## src/rtl/pin_entry_ctrl.sv

```systemverilog
// PIN-entry sequencer behind the keypad scanner: repeat suppression, digit buffering,
// code check, timed unlock and failed-attempt lockout. Optional macro: ENTRY_TIMEOUT_EN.
module pin_entry_ctrl #(
    parameter int                   PIN_LEN      = 4,
    parameter logic [4*PIN_LEN-1:0] PIN_CODE     = 16'h1234,
    parameter int                   MAX_FAILS    = 3,
    parameter int                   RELEASE_CYC  = 1_500_000,
    parameter int                   OPEN_CYC     = 250_000_000,
    parameter int                   LOCK_CYC     = 500_000_000,
    parameter int                   IDLE_TIMEOUT = 500_000_000
) (
    input  logic                         clk,
    input  logic                         rst,
    input  logic                         key_valid,
    input  logic [7:0]                   key_code,
    output logic [$clog2(PIN_LEN+1)-1:0] digit_count,
    output logic                         entry_active,
    output logic                         ok_pulse,
    output logic                         fail_pulse,
    output logic                         unlocked,
    output logic                         locked
);
    localparam int BUF_W  = 4 * PIN_LEN;
    localparam int CNT_W  = $clog2(PIN_LEN + 1);
    localparam int REL_W  = $clog2(RELEASE_CYC + 1);
    localparam int FAIL_W = $clog2(MAX_FAILS + 1);
`ifdef ENTRY_TIMEOUT_EN
    localparam int ENTRY_LIMIT = IDLE_TIMEOUT;
`else
    localparam int ENTRY_LIMIT = 0 * IDLE_TIMEOUT;
`endif
    // One shared timer: only one of UNLOCKED / LOCKOUT / ENTRY is ever being timed.
    localparam int TMAX_A = (OPEN_CYC > LOCK_CYC) ? OPEN_CYC : LOCK_CYC;
    localparam int TMAX   = (TMAX_A > ENTRY_LIMIT) ? TMAX_A : ENTRY_LIMIT;
    localparam int TMR_W  = $clog2(TMAX + 1);

    localparam logic [CNT_W-1:0]  CNT_FULL  = CNT_W'(PIN_LEN);
    localparam logic [REL_W-1:0]  REL_LAST  = REL_W'(RELEASE_CYC - 1);
    localparam logic [FAIL_W-1:0] FAIL_LAST = FAIL_W'(MAX_FAILS - 1);
    localparam logic [TMR_W-1:0]  OPEN_LAST = TMR_W'(OPEN_CYC - 1);
    localparam logic [TMR_W-1:0]  LOCK_LAST = TMR_W'(LOCK_CYC - 1);

    typedef enum logic [2:0] {S_IDLE, S_ENTRY, S_CHECK, S_UNLOCKED, S_LOCKOUT} state_t;

    state_t              state_q, state_d;
    logic [BUF_W-1:0]    buf_q, buf_d;
    logic [CNT_W-1:0]    cnt_q, cnt_d;
    logic                ovf_q, ovf_d;
    logic [FAIL_W-1:0]   fail_cnt_q, fail_cnt_d;
    logic [TMR_W-1:0]    timer_q, timer_d;
    logic                hold_q, hold_d;
    logic [REL_W-1:0]    rel_q, rel_d;
    logic                ok_q, ok_d;
    logic                fail_q, fail_d;

    logic acc, is_digit, is_star, is_hash, match, entry_expired;

    assign acc      = key_valid & ~hold_q;
    assign is_digit = (key_code >= 8'h30) && (key_code <= 8'h39);
    assign is_star  = (key_code == 8'h2A);
    assign is_hash  = (key_code == 8'h23);
    assign match    = (cnt_q == CNT_FULL) && !ovf_q && (buf_q == PIN_CODE);
`ifdef ENTRY_TIMEOUT_EN
    assign entry_expired = (state_q == S_ENTRY) && (timer_q == TMR_W'(IDLE_TIMEOUT - 1));
`else
    assign entry_expired = 1'b0;
`endif

    always_ff @(posedge clk or posedge rst) begin
        if (rst) begin
            state_q    <= S_IDLE;
            buf_q      <= '0;
            cnt_q      <= '0;
            ovf_q      <= 1'b0;
            fail_cnt_q <= '0;
            timer_q    <= '0;
            hold_q     <= 1'b0;
            rel_q      <= '0;
            ok_q       <= 1'b0;
            fail_q     <= 1'b0;
        end else begin
            state_q    <= state_d;
            buf_q      <= buf_d;
            cnt_q      <= cnt_d;
            ovf_q      <= ovf_d;
            fail_cnt_q <= fail_cnt_d;
            timer_q    <= timer_d;
            hold_q     <= hold_d;
            rel_q      <= rel_d;
            ok_q       <= ok_d;
            fail_q     <= fail_d;
        end
    end

    // Hold tracking runs regardless of state so a key held across a transition is seen once.
    always_comb begin
        hold_d = hold_q;
        rel_d  = rel_q;
        if (key_valid) begin
            hold_d = 1'b1;
            rel_d  = '0;
        end else if (hold_q) begin
            if (rel_q == REL_LAST) begin
                hold_d = 1'b0;
                rel_d  = '0;
            end else begin
                rel_d = rel_q + REL_W'(1);
            end
        end
    end

    always_comb begin
        state_d    = state_q;
        buf_d      = buf_q;
        cnt_d      = cnt_q;
        ovf_d      = ovf_q;
        fail_cnt_d = fail_cnt_q;
        timer_d    = '0;
        ok_d       = 1'b0;
        fail_d     = 1'b0;
        case (state_q)
            S_IDLE, S_ENTRY: begin
                if (entry_expired) begin
                    buf_d   = '0;
                    cnt_d   = '0;
                    ovf_d   = 1'b0;
                    state_d = S_IDLE;
                end else if (acc) begin
                    if (is_digit) begin
                        if (cnt_q < CNT_FULL) begin
                            // ASCII '0'..'9' carry the digit value in their low nibble.
                            buf_d   = BUF_W'({buf_q, key_code[3:0]});
                            cnt_d   = cnt_q + CNT_W'(1);
                            state_d = S_ENTRY;
                        end else begin
                            ovf_d = 1'b1;
                        end
                    end else if (is_star) begin
                        buf_d   = '0;
                        cnt_d   = '0;
                        ovf_d   = 1'b0;
                        state_d = S_IDLE;
                    end else if (is_hash && cnt_q != '0) begin
                        state_d = S_CHECK;
                    end
                end
`ifdef ENTRY_TIMEOUT_EN
                if (state_q == S_ENTRY && state_d == S_ENTRY && !acc)
                    timer_d = timer_q + TMR_W'(1);
`endif
            end
            S_CHECK: begin
                buf_d = '0;
                cnt_d = '0;
                ovf_d = 1'b0;
                if (match) begin
                    ok_d       = 1'b1;
                    fail_cnt_d = '0;
                    state_d    = S_UNLOCKED;
                end else begin
                    fail_d     = 1'b1;
                    fail_cnt_d = fail_cnt_q + FAIL_W'(1);
                    state_d    = (fail_cnt_q == FAIL_LAST) ? S_LOCKOUT : S_IDLE;
                end
            end
            S_UNLOCKED: begin
                if (timer_q == OPEN_LAST) begin
                    state_d = S_IDLE;
                end else if (acc && is_star) begin
                    state_d = S_IDLE;
                end else begin
                    timer_d = timer_q + TMR_W'(1);
                end
            end
            S_LOCKOUT: begin
                if (timer_q == LOCK_LAST) begin
                    state_d    = S_IDLE;
                    fail_cnt_d = '0;
                end else begin
                    timer_d = timer_q + TMR_W'(1);
                end
            end
            default: state_d = S_IDLE;
        endcase
    end

    always_comb begin
        entry_active = (state_q == S_ENTRY);
        unlocked     = (state_q == S_UNLOCKED);
        locked       = (state_q == S_LOCKOUT);
        ok_pulse     = ok_q;
        fail_pulse   = fail_q;
        digit_count  = cnt_q;
    end
endmodule

```

## config.mk

```make
export PLATFORM = asap7
export DESIGN_NAME = pin_entry_ctrl
export DESIGN_NICKNAME = d
export VERILOG_FILES = /design/src/rtl/pin_entry_ctrl.sv
export SDC_FILE = /design/constraint.sdc
export NUM_CORES = 1
export LEC_CHECK = 0
export BUFFER_PORTS_ARGS = -buffer_cell BUFx2_ASAP7_75t_R
export CAP_MARGIN = 10
export CORE_MARGIN = 1.5
export CORE_UTILIZATION = 56
export CORNER = WC
export CTS_BUF_LIST = BUFx16f_ASAP7_75t_R
export DETAILED_ROUTE_END_ITERATION = 8
export HOLD_SLACK_MARGIN = 5.0
export PLACE_DENSITY = 0.81
export REMOVE_ABC_BUFFERS = 1
export SYNTH_ARGS = -nofsm -noshare
export SYNTH_HDL_FRONTEND = slang
export SYNTH_SLANG_ARGS = --single-unit
```

## constraint.sdc

```tcl
# times in ps, capacitances in fF
create_clock -name clk -period 490 [get_ports clk]
set_input_delay 98 -clock clk [delete_from_list [all_inputs] [get_ports clk]]
set_output_delay 98 -clock clk [all_outputs]
set_load 10 [all_outputs]
```

==> metrics.cfg, run 1 <==
[status]
outcome=finished, violations left
violations=negative setup slack

[place]
dp_hpwl_microns=824
dp_slack_ps=-16.3
gp_congestion=0.564
port_buffers=18

[yosys]
ys_warn_count=1
netlist_instances=405
yosysSeqAreaShare=0.488
synth.distinct_cells=35
synthesis.area_sq_um=60.6
async_reset_ff_frac=1.00
syn_avg_cell_area_sq_um=0.150
synth_ff_type=DFFASRHQNx1
yosys.area.top_type=DFFASRHQNx1
yosysTopAreaCellShare=0.488
ys_seq_elements=78
yosys-top-cells-area=DFFASRHQNx1, AND3x1, OAI21x1

[clock_network]
clock_latency_ps=66
cts_tree=built
clk_pin_slew_ps=15
cts-root-buf=BUFx16f
cts_hold_buffers=0
clk_path_buf_depth=2
cts_sinks=78
cts_made_buffers=9
htreeDepth=3

[route]
drc=0
drtPass1Iterations=3
wl_per_cell_microns=1.70
detail_route.vias_per_cell=6.65
drt-initial-drc-count=100
antenna_left=0
vias=4302
finalWirelength_microns=1100

[die]
dieArea_sq_um=180
start_util=0.570
num_io_pins=19
die_y_microns=13.4
dieWidth_microns=13.4
row_count=38
core_sq_um=106

[timing]
rsz0062_at_grt=yes
slew_violations=0
fin_crit_sh=1.01
setup_viol=5
period_needed_ps=493
skew_ps=4.90
hold_violations=0
clock.fmax_mhz=2030
worstMarginPinSlew_ps=154
maxSlewHeadroom=0.519
fin_ws_ps=-3.38

[global_route]
grt_start_max_net_pins=34
overflow=0
grt_first_pass_wirelength_microns=1830
track_usage=0.0762
first_global_vias=4161

[cells_and_area]
nets=577
antenna_cells=0
fin_util=0.707
nFillCells=520
layout-drive-gt1-share=0.305
syn2layout_area_growth_pct=24.1

[pwr]
ir_worst_vdd_mv=3.22
p_leak_nw=842
p_per_area_nw_per_um2=3580

[setup_path]
cp.arrival_ps=547
r2r_slack_ps=-3
cp_cell_sequence=OR5x1 > BUFx3 > OR3x1 > OR4x1 > NAND2x1 > NAND2x2 > BUFx6f > OA31x2
cp_slowest_cell=DFFASRHQNx1
timing_worst_setup_path_type=flip-flop to flip-flop
critical-path-max-stage-delay_ps=90
start_kind=flip-flop
required_ps=544
worstPathMaxFanout=7
cp-end-kind=flip-flop

[hold_path]
holdCritPathClass=primary input to flip-flop

[flow_run]
drv_cap=0

cell usage in the layout (no fill, tap or decap), types with 4 or more instances in the layout:
cell          n
AND2x2       22
AND3x1       39
AND4x1       14
AO21x1       19
AOI21x1       4
BUFx16f       9
BUFx2        79
BUFx3         4
DFFASRHQNx1  78
INVx1        39
NAND2x1      29
NOR2x1        4
OA21x2        4
OAI21x1      26
OR2x2        13
OR3x1        31
OR4x1        16
OR5x1         9
TIEHIx1      78
XNOR2x2       4
XOR2x2       10
cells in the mapped netlist (all sizes together), types with 2 or more instances:
library cell  instances
DFFASRHQN            78
AND3                 41
INV                  40
OR3                  32
NAND2                30
OAI21                26
AND2                 22
AO21                 19
OR4                  18
OR2                  16
BUF                  15
AND4                 14
XOR2                 10
OR5                   9
XNOR2                 5
AOI21                 4
NOR2                  4
OA21                  4
NOR3                  3
OA31                  3
AOI211                2
NAND3                 2
OA211                 2
metal layers:
metal | GRT usage | vias up | routed length (microns)
M1 | - | 1653 | -
M2 | 0.159 | 2409 | 373
M3 | 0.172 | 214 | 622
M4 | 0.0124 | 26 | 74
M5 | 0.0245 | 0 | 29
M6 | 0 | 0 | 0
M7 | 0 | - | 0
critical path, delay by kind of cell, from the launching register on:
family | cells | cell delay [ps]
buffers and inverters | 2 | 77
AND/OR/NAND/NOR | 5 | 276
flip-flops | 1 | 90
AO/OA/AOI/OAI | 1 | 37
metrics by stage:
| stage | TNS (ps) | instances | hold WS (ps) | total power, mW | instance area [sq um] |
|---|---|---|---|---|---|
| finish | -6.76 | 647 | 55.9 | 0.269 | 75.2 |
| global route | -222 | 647 | 55.9 | 0.276 | 75.2 |
| CTS | -3.92 | 637 | 55.4 | 0.270 | 74.4 |
| detailed placement | -110 | 620 | 83.5 | 0.105 | 70.8 |
| global placement | -10.4 | 620 | 80.6 | 0.105 | 70.8 |
| floorplan | -2831 | 467 | 77.7 | 0.101 | 62.8 |
registers in the layout, summed over array words and instances, names as in the netlist:
name	flops
ovf_q	1
rel_q	21
fail_pulse	1
ok_pulse	1
buf_q	16
state_q	3
digit_count	3
timer_q	29
hold_q	1
fail_cnt_q	2
power breakdown:
| group | switching (mW) | leakage, nW | internal, mW |
|---|---|---|---|
| Combinational | 0.00943 | 611 | 0.00327 |
| Clock | 0.0627 | 71.1 | 0.103 |
| Sequential | 0.000221 | 160 | 0.0903 |
| Total | 0.0724 | 842 | 0.196 |
cells by family after synthesis:
family | share of synthesized area
AND/OR/NAND/NOR | 0.298
AO/OA/AOI/OAI | 0.124
flip-flops | 0.488
other | 0.000721
buffers and inverters | 0.0493
XOR/XNOR | 0.0399
what timing repair did:
item,4_1_cts,5_1_grt
setup buffers,1,9
pin swaps,2,10
endpoints found under the setup margin,15,30
gates resized for setup,2,4
gates cloned,0,1
area by class of cell:
cell class	instances	area, sq um	share of cell area
tie cells	78	3.41	0.0453
repair buffers	88	6.78	0.0901
clock inverters	7	0.510	0.00678
well taps	76	2.22	0.0295
multi-input cells	271	28.1	0.373
inverters	40	1.78	0.0236
flip-flops and latches	78	29.6	0.393
clock buffers	9	2.89	0.0384
path summary, 6_finish.rpt:
check / from / cells after the start / end
max: timer_q[0] / 8 / state_q[0]
min: key_valid / 2 / rel_q[20]
max reg2reg: timer_q[0] / 8 / state_q[0]
min reg2reg: buf_q[15] / 1 / buf_q[15]
max in group asynchronous: rst / 3 / timer_q[27]
min in group asynchronous: rst / 2 / rel_q[9]
Note: power is estimated with default switching activity, not from simulation.
==> run 2: changes to the inputs <==
--- a/config.mk
+++ b/config.mk
@@ -7,6 +7,7 @@
 export LEC_CHECK = 0
 export BUFFER_PORTS_ARGS = -buffer_cell BUFx2_ASAP7_75t_R
 export CAP_MARGIN = 10
+export CORE_ASPECT_RATIO = 0.9
 export CORE_MARGIN = 1.5
 export CORE_UTILIZATION = 56
 export CORNER = WC
==> metrics.cfg, run 2 (same netlist as run 1, synthesis figures left out) <==
[status]
outcome=finished, violations left
violations=negative setup slack

[die]
core_sq_um=106  ; -0.33%
num_io_pins=19  ; unchanged
dieWidth_microns=14.0  ; +4.2%
row_count=36  ; -5.3%
dieArea_sq_um=180  ; about the same
start_util=0.572  ; +0.00188
die_y_microns=12.9  ; -4.0%

[setup_path]
timing_worst_setup_path_type=flip-flop to flip-flop
cp-end-kind=flip-flop
start_kind=flip-flop
crit_family=simple AND/OR/NAND/NOR gates
cp.arrival_ps=525  ; -22 ps
cp_slowest_cell=DFFASRHQNx1
path_buf_inv=1  ; -1
cp_cell_sequence=OR5x1 > OR3x2 > OR4x1 > BUFx3 > OR3x1 > NAND2x1 > OA211x2
required_ps=521  ; -23 ps
critical-path-max-stage-delay_ps=90  ; about the same
worstPathMaxFanout=6  ; -1

[timing]
skew_ps=5.65  ; +0.751 ps
slew_violations=0  ; unchanged
rsz0062_at_grt=yes
clock.fmax_mhz=2020  ; -0.12%
hold_violations=0  ; unchanged
holdWs_ps=55.0  ; -0.947 ps
maxSlewHeadroom=0.472  ; -0.0474
setup_viol=1  ; -4
fin_crit_sh=1.01  ; +0.00119
period_needed_ps=494  ; +0.582 ps
fin_ws_ps=-3.96  ; -0.582 ps
worstMarginPinSlew_ps=169  ; +15.2 ps

[global_route]
overflow=0  ; unchanged
grt_first_pass_wirelength_microns=1810  ; -1.5%
grt_start_max_net_pins=37  ; +8.8%
track_usage=0.0745  ; -0.00174
first_global_vias=4131  ; -0.72%

[cells_and_area]
largestRegisters=timer_q x29, rel_q x21, buf_q x16
nFillCells=513  ; -1.3%
final_area_sq_um=74.9  ; -0.45%
syn2layout_area_growth_pct=23.5
layout-drive-gt1-share=0.299  ; -0.00525
nets=577  ; unchanged
antenna_cells=0  ; unchanged
top_register=timer_q
largest_reg_flops=29  ; unchanged
layout_common_cells=DFFASRHQNx1, TIEHIx1, BUFx2

[pwr]
pwr-share-comb=0.050  ; about the same
switching_share=0.262  ; -0.00666
ir_worst_vdd_mv=2.50  ; -22%
seqPwrFrac=0.342  ; +0.005
p_per_area_nw_per_um2=3540  ; -1.1%
power.switching_mw=0.0695  ; -4.0%
power.share.clock=0.608  ; -0.006
p_leak_nw=836  ; -0.79%
intPower_mw=0.195  ; -0.62%

[clock_network]
cts_hold_buffers=0  ; unchanged
clk_pin_slew_ps=15  ; about the same
clock_latency_ps=66  ; about the same
cts-root-buf=BUFx16f
cts_made_buffers=9  ; unchanged
cts_tree=built
cts_sinks=78  ; unchanged
clk_path_buf_depth=2  ; unchanged
htreeDepth=3  ; unchanged

[route]
drtPass1Iterations=3  ; unchanged
antenna_left=0  ; unchanged
drt-initial-drc-count=80  ; -20%
wl_per_cell_microns=1.68  ; -1.1%
vias=4323  ; +0.49%
detail_route.vias_per_cell=6.72  ; +1.1%
drc=0  ; unchanged
finalWirelength_microns=1080  ; -1.7%

[place]
port_buffers=18  ; unchanged
place_area_sq_um=71.1  ; +0.37%
dp_hpwl_microns=806  ; -2.2%
dp_slack_ps=-3.15  ; +13.1 ps
gp_congestion=0.546  ; -3.3%

[hold_path]
holdCritPathClass=primary input to flip-flop

[flow_run]
drv_cap=0  ; unchanged

==> run 2: changes by cell type in the layout (fill, tap and decap cells not counted), moves of 2 or more <==
cell / previous run / this run
INVx1: 39 / 41
BUFx3: 4 / 11
INVx4: 3 / 0
BUFx2: 79 / 75
BUFx4f: 2 / 0
==> run 2: power by group through the flow <==
stage | clock (mW) | combinational, mW | sequential, mW
after floorplan | 0 | 0.00855 | 0.0927
after global placement | 0 | 0.0129 | 0.0923
after detailed placement | 0 | 0.0131 | 0.0923
after CTS | 0.162 | 0.0131 | 0.0907
after global routing | 0.167 | 0.0142 | 0.0907
final | 0.161 | 0.0133 | 0.0907
==> run 2: area by class of cell <==
class                           instances  area (sq um)  share of cell area
Inverter                               40          1.78              0.0237
Clock buffer                            9          2.89              0.0385
Timing Repair Buffer                   88          6.72              0.0897
Sequential cell                        78          29.6               0.395
Tap cell                               72          2.10              0.0280
Multi-Input combinational cell        271          28.0               0.374
Clock inverter                          7         0.408             0.00545
Tie cell                               78          3.41              0.0455
==> run 2: worst reg2reg max path: cells and delay by family, from the launching register on <==
| family | cells | stage delay (ps) |
|---|---|---|
| buffers and inverters | 1 | 43 |
| AOI/OAI and AO/OA | 1 | 40 |
| DFF | 1 | 90 |
| and+or+nand+nor | 5 | 289 |
==> run 2: path summary, 6_finish.rpt <==
path                            cells after the start  startpoint          end  slack, ps
worst max-delay path                                7  timer_q[1]  timer_q[23]         -4
worst min-delay path                                2   key_valid    rel_q[20]         55
worst max register to register                      7  timer_q[1]  timer_q[23]         -4
worst min register to register                      1   buf_q[14]    buf_q[14]         84
max in group asynchronous                           3         rst  timer_q[21]        273
min in group asynchronous                           2         rst   timer_q[2]         77
==> run 2: what timing repair did <==
action                                  in CTS  in global routing
setup buffers                                2                  5
gates resized for setup                      1                  1
pin swaps                                    2                  6
endpoints found under the setup margin      28                 28
==> run 2: routing by layer <==
layer  wire [microns]  track usage  vias to the layer above
M1                  -            -                     1653
M2                400        0.166                     2436
M3                574        0.162                      205
M4                 78       0.0134                       29
M5                 28       0.0193                        0
M6                  0            0                        0
M7                  0            0                        -
==> run 2: per-stage QoR <==
stage               power (mW)  TNS (ps)  instances  utilization
floorplan                0.101     -2831        467            -
global route             0.271      -158        643        0.707
detailed placement       0.105     -20.1        620        0.670
global placement         0.105     -1.84        620        0.670
CTS                      0.266         0        638        0.703
finish                   0.265     -3.96        643        0.707
==> run 3: changes to the inputs <==
--- a/config.mk
+++ b/config.mk
@@ -9,12 +9,12 @@
 export CAP_MARGIN = 10
 export CORE_ASPECT_RATIO = 0.9
 export CORE_MARGIN = 1.5
-export CORE_UTILIZATION = 56
+export CORE_UTILIZATION = 47
 export CORNER = WC
 export CTS_BUF_LIST = BUFx16f_ASAP7_75t_R
 export DETAILED_ROUTE_END_ITERATION = 8
 export HOLD_SLACK_MARGIN = 5.0
-export PLACE_DENSITY = 0.81
+export PLACE_DENSITY = 0.71
 export REMOVE_ABC_BUFFERS = 1
 export SYNTH_ARGS = -nofsm -noshare
 export SYNTH_HDL_FRONTEND = slang
==> metrics.cfg, run 3 (same netlist as run 1, synthesis figures left out) <==
[status]
outcome=complete, no violations

[place]
gp_congestion=0.556  ; +1.7%
dp_slack_ps=-11.7  ; -8.57 ps
place_area_sq_um=70.6  ; -0.64%
dp.cells=619  ; -0.16%
dp_hpwl_microns=805  ; about the same
port_buffers=18  ; unchanged

[clock_network]
cts_made_buffers=9  ; unchanged
cts_hold_buffers=0  ; unchanged
clk_pin_slew_ps=15  ; about the same
cts_sinks=78  ; unchanged
clk_path_buf_depth=2  ; unchanged
clock_latency_ps=67  ; +2 ps
cts-root-buf=BUFx16f
cts_tree=built
htreeDepth=3  ; unchanged

[setup_path]
r2r_slack_ps=7  ; +11 ps
timing_worst_setup_path_type=flip-flop to flip-flop
critical-path-max-stage-delay_ps=89  ; about the same
reg2reg_from=timer_q[1]
cp_slowest_cell=DFFASRHQNx1
crit_top_cell=OR4x1
path_buf_inv=0  ; -1
required_ps=523  ; +2 ps
rr_endpoint=timer_q[28]
start_kind=flip-flop
cp.arrival_ps=515  ; -10 ps
reg2reg_depth=6  ; -1
cp_cell_sequence=OR5x1 > OR3x2 > OR4x1 > OR4x1 > OAI21x1 > AND3x2
worstPathMaxFanout=4  ; -2
crit_family=simple AND/OR/NAND/NOR gates
cp-end-kind=flip-flop

[route]
drt-initial-drc-count=145  ; +81%
vias=4300  ; -0.53%
detail_route.vias_per_cell=6.70  ; -0.38%
finalWirelength_microns=1090  ; +0.37%
drc=0  ; unchanged
wl_per_cell_microns=1.69  ; +0.53%
drtPass1Iterations=4  ; +1
antenna_left=0  ; unchanged

[timing]
slew_violations=0  ; unchanged
skew_ps=5.65  ; +0.00394 ps
hold_violations=0  ; unchanged
clock.fmax_mhz=2070  ; +2.4%
period_needed_ps=483  ; -11.4 ps
fin_crit_sh=0.985  ; -0.0233
worstMarginPinSlew_ps=159  ; -9.96 ps
rsz0062_at_grt=yes
maxSlewHeadroom=0.503  ; +0.0311
setup_viol=0  ; -1
fin_ws_ps=7.44  ; +11.4 ps

[cells_and_area]
seq_area_sq_um=29.6  ; unchanged
final_cells=642  ; -0.16%
largest_reg_flops=29  ; unchanged
multi_input_area_sq_um=28.1  ; +0.26%
nFillCells=640  ; +25%
antenna_cells=0  ; unchanged
top_register=timer_q
layout-drive-gt1-share=0.296  ; -0.00338
nets=570  ; -1.2%
layout_common_cells=DFFASRHQNx1, TIEHIx1, BUFx2
largestRegisters=timer_q x29, rel_q x21, buf_q x16
syn2layout_area_growth_pct=23.1
final_area_sq_um=74.7  ; -0.33%

[die]
die_y_microns=13.8  ; +7.0%
core_sq_um=126  ; +19%
dieWidth_microns=15.0  ; +7.2%
start_util=0.483  ; -0.0894
row_count=39  ; +8.3%
num_io_pins=19  ; unchanged
dieArea_sq_um=206  ; +15%

[pwr]
p_per_area_nw_per_um2=3610  ; +2.0%
ir_worst_vdd_mv=2.05  ; -18%
p_leak_nw=824  ; -1.3%
power.total_mw=0.270  ; +1.7%

[global_route]
first_global_vias=4065  ; -1.6%
overflow=0  ; unchanged
grt_start_max_net_pins=38  ; +2.7%
grt_first_pass_wirelength_microns=1850  ; +2.2%
track_usage=0.0664  ; -0.00808

[flow_run]
drv_cap=0  ; unchanged

[hold_path]
holdCritPathClass=primary input to asynchronous set/reset pin

## run 3: cell types whose count changed in the layout (fill, tap and decap cells not counted), sizes merged
cell	before	now
BUF	97	90
## run 3: layout make-up
cell class,count,share of cell area
clock buffer,9,0.0387
clock inverter,7,0.00664
inverter,40,0.0238
multi-input combinational,271,0.376
sequential,78,0.396
tap,78,0.0305
tie,78,0.0457
timing repair buffer,81,0.0822
## run 3: worst max path at each step
stage,startpoint,endpoint,slack [ps],cells past startpoint
3_3_place_gp,key_code[2],buf_q[9],-6,8
3_5_place_dp,key_code[2],buf_q[9],-12,8
2_1_floorplan,key_code[2],digit_count[1],-91,6
5_1_grt,timer_q[1],timer_q[23],-3,7
4_1_cts,timer_q[2],timer_q[23],3,7
6_report,timer_q[1],timer_q[28],7,6
## run 3: worst reg2reg max path, stage delays in order (launching register included)
cell and delay [ps]:
DFFASRHQNx1 89, OR5x1 86, OR3x2 57, OR4x1 68
OR4x1 80, OAI21x1 25, AND3x2 44
## run 3: timing repair
item / 4_1_cts / 5_1_grt
endpoints found under the setup margin: 22 / 14
setup buffers: 5 / 2
pin swaps: 4 / 6
gates resized for setup: 3 / 1
## run 3: report_power, final
part           leakage (nW)  switching [mW]  internal, mW  total (mW)
Combinational           594         0.00932       0.00323      0.0131
Sequential              160        0.000210        0.0903      0.0907
Clock                  70.7          0.0633         0.103       0.166
Total                   824          0.0729         0.196       0.270
## run 3: routing by layer
layer / vias up / global-route usage / wire (microns)
M1: 1638 / - / -
M2: 2447 / 0.151 / 420
M3: 188 / 0.134 / 560
M4: 27 / 0.0201 / 75
M5: 0 / 0.0194 / 28
M6: 0 / 0 / 0
M7: - / 0 / 0
## run 3: per-stage QoR
stage	util	TNS [ps]	hold slack, ps
floorplan	-	-2831	77.7
global placement	0.562	-76.0	81.4
detailed placement	0.562	-193	82.9
CTS	0.593	0	68.9
global route	0.594	-8.81	69.8
finish	0.594	0	64.0
